### src/rtl/out_ctrl_sc2bin.sv
// rtl/out_ctrl_sc2bin.sv - stochastic bitstream to binary sample converter
//
// Counts the ones in a window of L = 2**W accepted stochastic bits and hands
// each completed count downstream over a valid/ready handshake. Windows run
// back to back once a start pulse has aligned the frame.
//
// Ports:
//   clock      - single clock, all state updates on posedge
//   reset_n    - asynchronous active-low reset
//   start      - frame sync pulse; the bit on this cycle is bit 1 of a new window
//   sc_bit     - stochastic bit from the FIR
//   sc_valid   - qualifies sc_bit
//   out        - ones count of the last completed window (0..L)
//   out_valid  - out holds an unconsumed sample
//   out_ready  - downstream accepts out when out_valid & out_ready
//   overrun    - sticky: a completed window was dropped because out was full
//   clr_ovr    - synchronous clear of overrun
module out_ctrl_sc2bin #(
  parameter int W = 8
) (
  input  logic         clock,
  input  logic         reset_n,
  input  logic         start,
  input  logic         sc_bit,
  input  logic         sc_valid,
  output logic [W:0]   out,
  output logic         out_valid,
  input  logic         out_ready,
  output logic         overrun,
  input  logic         clr_ovr
);

  localparam int unsigned LEN   = 1 << W;
  localparam logic [W:0]  L_CNT = LEN[W:0];
  localparam logic [W:0]  ONE   = {{W{1'b0}}, 1'b1};

  typedef enum logic {
    IDLE,
    ACCUM
  } state_t;

  state_t     state;
  logic [W:0] acc;
  logic [W:0] cnt;

  logic       accept;
  logic       done;
  logic       load;
  logic       drop;
  logic [W:0] acc_nxt;
  logic [W:0] cnt_nxt;

  // start overrides everything, including a coincident L-th bit, so an
  // accepted bit only advances the current window when start is low.
  assign accept  = (state == ACCUM) && sc_valid && !start;
  assign acc_nxt = acc + {{W{1'b0}}, sc_bit};
  assign cnt_nxt = cnt + ONE;
  assign done    = accept && (cnt_nxt == L_CNT);

  // A completed window lands in out if the slot is empty or being drained
  // on this very cycle; otherwise the result is lost and flagged.
  assign load    = done && (!out_valid || out_ready);
  assign drop    = done && out_valid && !out_ready;

  always_ff @(posedge clock or negedge reset_n) begin
    if (!reset_n) begin
      state     <= IDLE;
      acc       <= '0;
      cnt       <= '0;
      out       <= '0;
      out_valid <= 1'b0;
      overrun   <= 1'b0;
    end else begin
      if (start) begin
        state <= ACCUM;
        acc   <= {{W{1'b0}}, sc_valid & sc_bit};
        cnt   <= {{W{1'b0}}, sc_valid};
      end else if (done) begin
        acc <= '0;
        cnt <= '0;
      end else if (accept) begin
        acc <= acc_nxt;
        cnt <= cnt_nxt;
      end

      // out keeps its last value after being consumed; only out_valid drops.
      if (load) begin
        out       <= acc_nxt;
        out_valid <= 1'b1;
      end else if (out_valid && out_ready) begin
        out_valid <= 1'b0;
      end

      if (drop) begin
        overrun <= 1'b1;
      end else if (clr_ovr) begin
        overrun <= 1'b0;
      end
    end
  end

endmodule
### config.mk
export PLATFORM = asap7
export DESIGN_NAME = out_ctrl_sc2bin
export DESIGN_NICKNAME = d
export VERILOG_FILES = /design/src/rtl/out_ctrl_sc2bin.sv
export SDC_FILE = /design/constraint.sdc
export NUM_CORES = 1
export LEC_CHECK = 0
export BUFFER_PORTS_ARGS = -buffer_cell BUFx4_ASAP7_75t_R
export CAP_MARGIN = 5
export CORE_UTILIZATION = 44
export CORNER = TC
export CTS_CLUSTER_DIAMETER = 40
export DETAILED_ROUTE_END_ITERATION = 8
export GPL_TIMING_DRIVEN = 0
export PLACE_DENSITY = 0.75
export SLEW_MARGIN = 20
export SYNTH_ARGS = -nofsm -noshare
export SYNTH_HDL_FRONTEND = slang
export SYNTH_SLANG_ARGS = --single-unit
### constraint.sdc
# times in ps, capacitances in fF
create_clock -name clock -period 373 [get_ports clock]
set_input_delay 18.65 -clock clock [delete_from_list [all_inputs] [get_ports clock]]
set_output_delay 18.65 -clock clock [all_outputs]
set_load 0.5 [all_outputs]
==> results_dict.tcl, run 1 <==
set metrics [dict create \
    drtIter0Drc 31 \
    critical_path_class "flop to flop" \
    clkTransAtPathRegs_ps 27 \
    start_util_pct 45.7 \
    route.m3.wl_um 221 \
    fmax_ghz 3.47 \
    power_density_nw_per_um2 5200 \
    grt.m2_usage_pct 12.8 \
    firstDrtPassIters 3 \
    path_cells "OR4x2, NOR3x1, BUFx3, NAND2x1, OAI22x1, BUFx2" \
    fin_setup_tns_ps 0 \
    busiest_layer "M3" \
    drv_slew 0 \
    dieArea_um2 91.0 \
    cts.sinks 30 \
    m3_usage_pct 12.9 \
    layout_common_cells "30 x DFFASRHQNx1, 30 x TIEHIx1, 24 x INVx1" \
    vias_per_cell 6.02 \
    overflow 0 \
    drc 0 \
    grt_setup_unrepaired "no" \
    setup.worst_path.end_class "flop" \
    multi_input_area_um2 11.8 \
    required_ps 407 \
    fin_hold_ws_ps 16.0 \
    gr-usage-m4_pct 2.25 \
    cts_setup_buffers 0 \
    drt_wl_total_um 419 \
    rows 27 \
    final_nets 239 \
    io_buffer_count 16 \
    die_h_um 9.54 \
    vias 1729 \
    worst_pin_slew_ps 140 \
    grt_pass1_vias 1641 \
    diodes 0 \
    seq_area_frac_synth_pct 45.5 \
    worstPathArrival_ps 322 \
    place.gp.congestion 0.499 \
    max_stage_delay_ps 80 \
    cts_root_buf "BUFx2" \
    die_x_um 9.54 \
    power_leakage_uw 0.0239 \
    clock_power_share_pct 42.1 \
    grt_max_degree 31 \
    cts_resized 0 \
    syn_inst 172 \
    ios 18 \
    grt_pass1_wl_um 716 \
    hp-class "input port to flop" \
    path_buf_inv 2 \
    worst_path_max_delay_cell "DFFASRHQNx1" \
    yosysWarningCount 1 \
    pwr-share-seq_pct 43.2 \
    status "completed" \
    clk_latency_ps 50 \
    grt_usage_pct 6.19 \
    ir_worst_vdd_mv 1.90 \
    wl_per_cell_um 1.46 \
    slew_headroom_pct 56.1 \
    seqCellArea_um2 11.4 \
    cts_max_level 2 \
    dpl.hpwl_um 311 \
    cts_tree "done" \
    core_um2 54.7 \
    synthToLayoutAreaGrowth_pct 23.5 \
    layout-drive-gt1-share_pct 29.2 \
    wl_m2_um 152 \
    p_sw_share_pct 30.0 \
    syn-cell-area_um2 25.0 \
    finalSetupViolations 0 \
    finalCriticalPeriod_ps 288 \
    cp_max_fo 10 \
    antenna_left 0 \
    switchingPower_uw 48.2 \
    finClkSkew_ps 4.78 \
    drv_cap 0 \
    clk_path_buf_depth 2 \
    final.fill_count 283 \
    finalCritPeriodShare_pct 77.2 \
    finalHoldViolCount 0 \
    combinationalPowerShare_pct 14.7 \
    avgSynthCellArea_um2 0.145 \
    dr_wl_m4_um 32 \
    p_int_uw 112 \
    cts_buffers 5 \
    critPathLaunchType "flop" \
    ys_ff_latch 30 \
    critical-path-top-delay-family "simple AND/OR/NAND/NOR gates" \
    ys_types 32 \
]
-- power groups by stage --
stage | Sequential [uW] | Clock [uW] | Combinational [uW]
3_3_place_gp | 71.3 | 0 | 22.1
6_report | 69.3 | 67.7 | 23.6
5_1_grt | 69.4 | 72.1 | 25.0
4_1_cts | 69.2 | 69.5 | 23.6
2_1_floorplan | 70.9 | 0 | 17.1
3_5_place_dp | 71.4 | 0 | 22.3
-- logic make-up (layout without fill, tap and decap cells) --
logic type / count (synthesis) / in the layout / share of synthesized area [%]
xor+xnor: 11 / 11 / 7.06
other cells: 1 / 30 / 0.175
simple gates: 63 / 63 / 24.3
flops: 30 / 30 / 45.5
buf+inv: 32 / 64 / 7.06
compound gates: 35 / 35 / 15.9
-- synthesized netlist by cell type --
| master | count | area (um^2) |
|---|---|---|
| NOR3x1 | 1 | 0.160 |
| AO221x1 | 1 | 0.146 |
| DFFASRHQNx1 | 30 | 11.4 |
| XNOR2x2 | 9 | 1.44 |
| OAI22x1 | 4 | 0.583 |
| OR4x2 | 1 | 0.117 |
| AOI21x1 | 1 | 0.117 |
| AND5x1 | 1 | 0.117 |
| AO21x1 | 11 | 0.962 |
| OAI21x1 | 11 | 1.28 |
| BUFx6f | 1 | 0.146 |
| OR5x1 | 4 | 0.467 |
| AO32x1 | 1 | 0.117 |
| NAND3x1 | 1 | 0.160 |
| NOR2x1 | 3 | 0.262 |
| OR3x1 | 9 | 0.787 |
| AOI22x1 | 2 | 0.292 |
| OA211x2 | 2 | 0.233 |
| OR2x2 | 5 | 0.437 |
| BUFx2 | 3 | 0.219 |
| BUFx3 | 4 | 0.350 |
| OA21x2 | 1 | 0.102 |
| AND2x2 | 6 | 0.525 |
| NAND2x2 | 1 | 0.146 |
| OR4x1 | 9 | 0.919 |
| XOR2x2 | 2 | 0.321 |
| INVx1 | 24 | 1.05 |
| TIEHIx1 | 1 | 0.0437 |
| NAND2x1 | 9 | 0.787 |
| AND4x1 | 4 | 0.408 |
| OA22x2 | 1 | 0.146 |
| AND3x1 | 9 | 0.787 |
-- metal layers --
metal  vias up  share of wire [%]
M7           -                  0
M6           0                  0
M5           0                2.9
M4          15                7.6
M3          63                 53
M2         968                 36
M1         683                  -
-- layout make-up --
type	instances	share of cell area, %
tie cells	30	4.25
multi-input cells	109	38.3
clock buffers	8	2.64
plain buffers	8	2.31
repair buffers	24	7.18
well taps	54	5.10
inverters	24	3.40
flip-flops and latches	30	36.8
-- stage by stage --
step	instances	cell area [um^2]	utilization [%]	power [uW]	setup slack (ps)
floorplan	201	26.3	-	88.0	119
global placement	271	29.5	53.9	93.4	105
detailed placement	271	29.5	53.9	93.7	101
CTS	287	30.9	56.4	162	87.3
global route	287	30.9	56.4	167	76.9
finish	287	30.9	56.4	161	84.9
-- registers in the layout, indices dropped and copies added, names as in the netlist --
register,cells
cnt,9
out_valid,1
overrun,1
acc,9
out,9
state,1
-- what timing repair did --
| action | 4_1_cts | 5_1_grt |
|---|---|---|
| hold endpoints to repair | 34 | 0 |
| hold buffers | 8 | 0 |
| setup endpoints to repair | 0 | 0 |
-- final timing paths --
path / endpoint / startpoint / slack (ps) / cells past startpoint
setup reg to reg: overrun / cnt[0] / 85 / 6
max in group asynchronous: cnt[8] / reset_n / 313 / 3
min in group asynchronous: out[8] / reset_n / 21 / 3
hold reg to reg: acc[8] / acc[8] / 59 / 1
hold / removal: out_valid / out_ready / 16 / 4
setup / recovery: overrun / cnt[0] / 85 / 6
-- tightest hold or removal path, stage by stage --
cell and delay (ps):
BUFx2 13, BUFx4 21, OR2x2 20, NAND2x1 9
(Power assumes the default switching activity.)
==> inputs of run 2 (changes only) <==
Settings changed: ABC_AREA set to 1.
Clock period 373 ps to 287 ps, I/O delays scaled along.
==> results_dict.tcl, run 2 <==
set metrics [dict create \
    status "completed" \
    cp_max_fo 7 \
    r2r_end "out[3]" \
    fin_util_pct 55.8 \
    path_buf_inv 2 \
    required_ps 319 \
    final_nets 225 \
    diodes 0 \
    final.fill_count 280 \
    vias 1440 \
    cts_max_level 2 \
    drv_cap 0 \
    path_cells "INVx3, NAND2x2, NOR2x2, AND3x4, NAND2x2, OR2x2, BUFx6f, OAI21x1" \
    grt_pass1_wl_um 601 \
    layout_common_cells "30 x DFFASRHQNx1, 30 x TIEHIx1, 27 x INVx1" \
    grt_setup_unrepaired "no" \
    hp-class "input port to flop" \
    layout-drive-gt1-share_pct 24.7 \
    worst_pin_slew_ps 130 \
    worstPathArrival_ps 286 \
    max_stage_delay_ps 75 \
    synth_top_cell_area_share_pct 47.4 \
    ys_ff_latch 30 \
    reg2reg_depth 8 \
    crit_start "state" \
    grt_usage_pct 5.26 \
    avgSynthCellArea_um2 0.151 \
    worst-path-stages 8 \
    cpMostUsedCell "NAND2x2" \
    antenna_left 0 \
    die_x_um 9.39 \
    core_um2 53.5 \
    finalCritPeriodShare_pct 88.5 \
    endpoint "out[3]" \
    clkTransAtPathRegs_ps 30 \
    drv_slew 0 \
    reg2reg_slack_ps 33 \
    cts_resized 0 \
    seq_area_frac_synth_pct 47.4 \
    cts_tree "done" \
    wl_per_cell_um 1.26 \
    critical-path-top-delay-family "simple AND/OR/NAND/NOR gates" \
    finClkSkew_ps 4.44 \
    cts_buffers 5 \
    reg_top3 "acc (9), cnt (9), out (9)" \
    yosysMostFrequentCell "DFFASRHQNx1" \
    syn-cell-area_um2 24.0 \
    start_util_pct 44.9 \
    fin_setup_tns_ps 0 \
    overflow 0 \
    power_leakage_uw 0.0213 \
    yosysTopAreaCell "DFFASRHQNx1" \
    rr_startpoint "state" \
    synthTopCellsByArea "DFFASRHQNx1 47%, OAI21x1 9.2%, NAND2x1 5.5%, INVx1 4.9%, OAI22x1 4.9%" \
    vias_per_cell 5.27 \
    cts_setup_buffers 0 \
    finalHoldViolCount 0 \
    io_buffer_count 17 \
    finalCriticalPeriod_ps 254 \
    placed_cells 259 \
    synth_common_cells "30 x DFFASRHQNx1, 27 x INVx1, 19 x OAI21x1, 15 x NAND2x1" \
    grt_max_degree 31 \
    drtIter0Drc 6 \
    place.gp.congestion 0.516 \
    drt_wl_total_um 343 \
    slew_headroom_pct 59.4 \
    critical_path_class "flop to flop" \
    firstDrtPassIters 2 \
    finalSetupViolations 0 \
    ios 18 \
    critPathLaunchType "flop" \
    clk_latency_ps 50 \
    grt_pass1_vias 1376 \
    setup.worst_path.end_class "flop" \
    cts_root_buf "BUFx2" \
    synthFlopType "DFFASRHQNx1" \
    fmax_ghz 3.94 \
    ys_types 24 \
    yosysWarningCount 1 \
    layout.cells.non_filler 273 \
    async_reset_ff_share_pct 100 \
    p_total_uw 194 \
    dieArea_um2 88.1 \
    synthToLayoutAreaGrowth_pct 24.4 \
    syn_inst 159 \
    power_density_nw_per_um2 6500 \
    worst_path_max_delay_cell "DFFASRHQNx1" \
    ir_worst_vdd_mv 1.77 \
    drc 0 \
    rows 27 \
    clk_path_buf_depth 2 \
    cts.sinks 30 \
    dpl.hpwl_um 265 \
    die_h_um 9.39 \
]
## run 2: cell count changes after synthesis, moves of 6 or more
cell / change
OR4x1: -9
AO21x1: -8
OAI21x1: +8
AOI21x1: +6
NAND2x1: +6
XNOR2x2: -6
## run 2: final cells by class
type	instances	area [um^2]	share of cell area, %
Multi-Input combinational cell	96	10.9	36.6
Timing Repair Buffer	23	2.17	7.27
Sequential cell	30	11.4	38.1
Inverter	30	1.37	4.59
Tap cell	54	1.57	5.27
Tie cell	30	1.31	4.39
Clock inverter	1	0.0729	0.244
Buffer	2	0.292	0.976
Clock buffer	7	0.773	2.59
## run 2: worst min-delay path, cell delays in order
cell and delay [ps]:
BUFx2 13, BUFx4 21, BUFx2 17, OAI22x1 8
## run 2: what timing repair did
action,CTS,global route
endpoints found under the setup margin,0,0
endpoints found under the hold margin,33,0
hold buffers,6,0
## run 2: through the flow
| stage | area [um^2] | setup slack [ps] | hold slack, ps |
|---|---|---|---|
| after floorplan | 25.3 | 47.2 | -6.81 |
| after global placement | 28.6 | 36.7 | 31.2 |
| after detailed placement | 28.6 | 34.4 | 31.4 |
| after CTS | 29.9 | 32.2 | 4.00 |
| after global routing | 29.9 | 25.0 | 1.98 |
| final | 29.9 | 33.0 | 5.01 |
## run 2: cells by family (layout without fill, tap and decap cells)
kind of cell / after synthesis / in the layout / share of synthesized area (%)
DFF: 30 / 30 / 47.4
xor gates and xnor gates: 6 / 6 / 4.01
other: 1 / 30 / 0.182
AOI/OAI and AO/OA: 38 / 38 / 19.1
and+or+nand+nor: 52 / 52 / 22.5
buffers and inverters: 32 / 63 / 6.92
## run 2: worst min-delay path by stage
stage | slack (ps) | from | cells past startpoint | endpoint
finish | 5 | clr_ovr | 4 | overrun
detailed placement | 31 | reset_n | 1 | out[2]
global route | 2 | clr_ovr | 4 | overrun
floorplan | -7 | reset_n | 0 | acc[0]
CTS | 4 | clr_ovr | 4 | overrun
global placement | 31 | reset_n | 1 | out[2]
## run 2: per-layer routing
layer	wire length [um]	vias to the layer above	track usage (%)	share of wire [%]
M2	134	787	11.4	39
M1	-	597	-	-
M6	0	0	0	0
M4	25	11	2.10	7.3
M7	0	-	0	0
M3	176	45	10.7	51
M5	7	0	1.41	2.0
## run 2: power breakdown
| part | switching (uW) | internal [uW] |
|---|---|---|
| logic | 16.6 | 9.76 |
| registers | 2.98 | 73.4 |
| clock network | 43.4 | 48.1 |
| total | 62.9 | 131 |
==> inputs of run 3 (changes only) <==
Settings changed: CORE_MARGIN set to 1.5, HOLD_SLACK_MARGIN set to 6.0.
==> results_dict.tcl, run 3 (synthesized netlist as in run 2, its figures left out) <==
set metrics [dict create \
    layout-drive-gt1-share_pct 24.3 \
    cp_max_fo 7 \
    place.gp.congestion 0.494 \
    p_total_uw 165 \
    ios 18 \
    dpl.hpwl_um 288 \
    rows 26 \
    reg_top3 "acc (9), cnt (9), out (9)" \
    clkTransAtPathRegs_ps 26 \
    grt_max_degree 31 \
    cts_setup_buffers 0 \
    die_x_um 10.4 \
    path_buf_inv 2 \
    worst_path_max_delay_cell "DFFASRHQNx1" \
    synthToLayoutAreaGrowth_pct 22.8 \
    cts_max_level 2 \
    start_util_pct 46.6 \
    grt_pass1_vias 1475 \
    cts_root_buf "BUFx2" \
    required_ps 318 \
    hp-class "input port to flop" \
    final_nets 225 \
    finalCritPeriodShare_pct 88.0 \
    antenna_left 0 \
    power_leakage_uw 0.0208 \
    grt_pass1_wl_um 645 \
    firstDrtPassIters 2 \
    finish.instance_area_um2 29.5 \
    vias_per_cell 5.60 \
    placed_cell_area_um2 28.5 \
    max_stage_delay_ps 74 \
    slew_headroom_pct 57.3 \
    drv_cap 0 \
    grt_setup_unrepaired "no" \
    finClkSkew_ps 3.53 \
    drtIter0Drc 20 \
    clk_latency_ps 48 \
    overflow 0 \
    critical_path_class "flop to flop" \
    dr_wl_m4_um 18 \
    power_density_nw_per_um2 5610 \
    path_cells "INVx3, NAND2x2, NOR2x2, AND3x4, NAND2x2, OR2x2, BUFx6f, OAI21x1" \
    worstPathArrival_ps 284 \
    postCtsHoldBufs 6 \
    cpMostUsedCell "NAND2x2" \
    drv_slew 0 \
    core_um2 51.6 \
    worst_pin_slew_ps 137 \
    cts_buffers 5 \
    wl_per_cell_um 1.37 \
    fin_setup_tns_ps 0 \
    vias 1511 \
    setup.worst_path.end_class "flop" \
    critical-path-top-delay-family "simple AND/OR/NAND/NOR gates" \
    dieArea_um2 108 \
    routed.top_layer "M5" \
    cts.sinks 30 \
    route.m3.wl_um 176 \
    clk_path_buf_depth 2 \
    ir_worst_vdd_mv 1.52 \
    grt_usage_pct 4.57 \
    multi_input_area_um2 10.9 \
    critPathLaunchType "flop" \
    cts_resized 0 \
    final.fill_count 275 \
    finalHoldViolCount 0 \
    fmax_ghz 3.96 \
    io_buffer_count 17 \
    seqCellArea_um2 11.4 \
    finalCriticalPeriod_ps 253 \
    drc 0 \
    layout_common_cells "30 x DFFASRHQNx1, 30 x TIEHIx1, 27 x INVx1" \
    wl_m2_um 166 \
    status "completed" \
    die_h_um 10.4 \
    finalSetupViolations 0 \
    cts_tree "done" \
    diodes 0 \
    drt_wl_total_um 370 \
]
## run 3: cell types whose count changed in the layout (fill, tap and decap cells not counted), sizes merged
cell,before,now
INV,31,30
## run 3: report_power, final
part / switching (uW) / internal [uW]
Clock: 37.9 / 24.6
Sequential: 2.99 / 73.5
Combinational: 16.7 / 9.77
Total: 57.5 / 108
## run 3: path summary, 6_finish.rpt
| path | from | endpoint | slack [ps] | cells after the start |
|---|---|---|---|---|
| min in group asynchronous | reset_n | acc[2] | 19 | 3 |
| max | state | out[1] | 34 | 8 |
| min | clr_ovr | overrun | 9 | 4 |
| max reg2reg | state | out[1] | 34 | 8 |
| max in group asynchronous | reset_n | cnt[4] | 230 | 3 |
| min reg2reg | overrun | overrun | 56 | 1 |
## run 3: area by class of cell
class | instances | share of cell area [%]
repair buffers | 23 | 7.37
well taps | 52 | 5.14
clock buffers | 7 | 1.73
flip-flops and latches | 30 | 38.6
tie cells | 30 | 4.45
multi-input cells | 96 | 37.1
inverters | 30 | 4.65
plain buffers | 2 | 0.989
## run 3: worst register-to-register path: stages, from the launching register on
cell,delay [ps]
DFFASRHQNx1,74
INVx3,15
NAND2x2,18
NOR2x2,21
AND3x4,32
NAND2x2,13
OR2x2,27
BUFx6f,21
OAI21x1,14
## run 3: per-layer routing
layer / track usage [%] / up-vias
M2: 10.5 / 857
M7: 0 / -
M5: 1.38 / 0
M6: 0 / 0
M1: - / 596
M3: 8.67 / 48
M4: 1.77 / 10
## run 3: per-stage QoR
stage                     worst slack (ps)  hold slack [ps]  std cells  util (%)
after floorplan                       47.2            -6.81        188         -
after global placement                36.2             31.4        257      55.3
after detailed placement              34.0             31.9        257      55.3
after CTS                             33.4             7.62        270      57.2
after global routing                  22.9             6.81        270      57.2
final                                 34.4             9.10        270      57.2
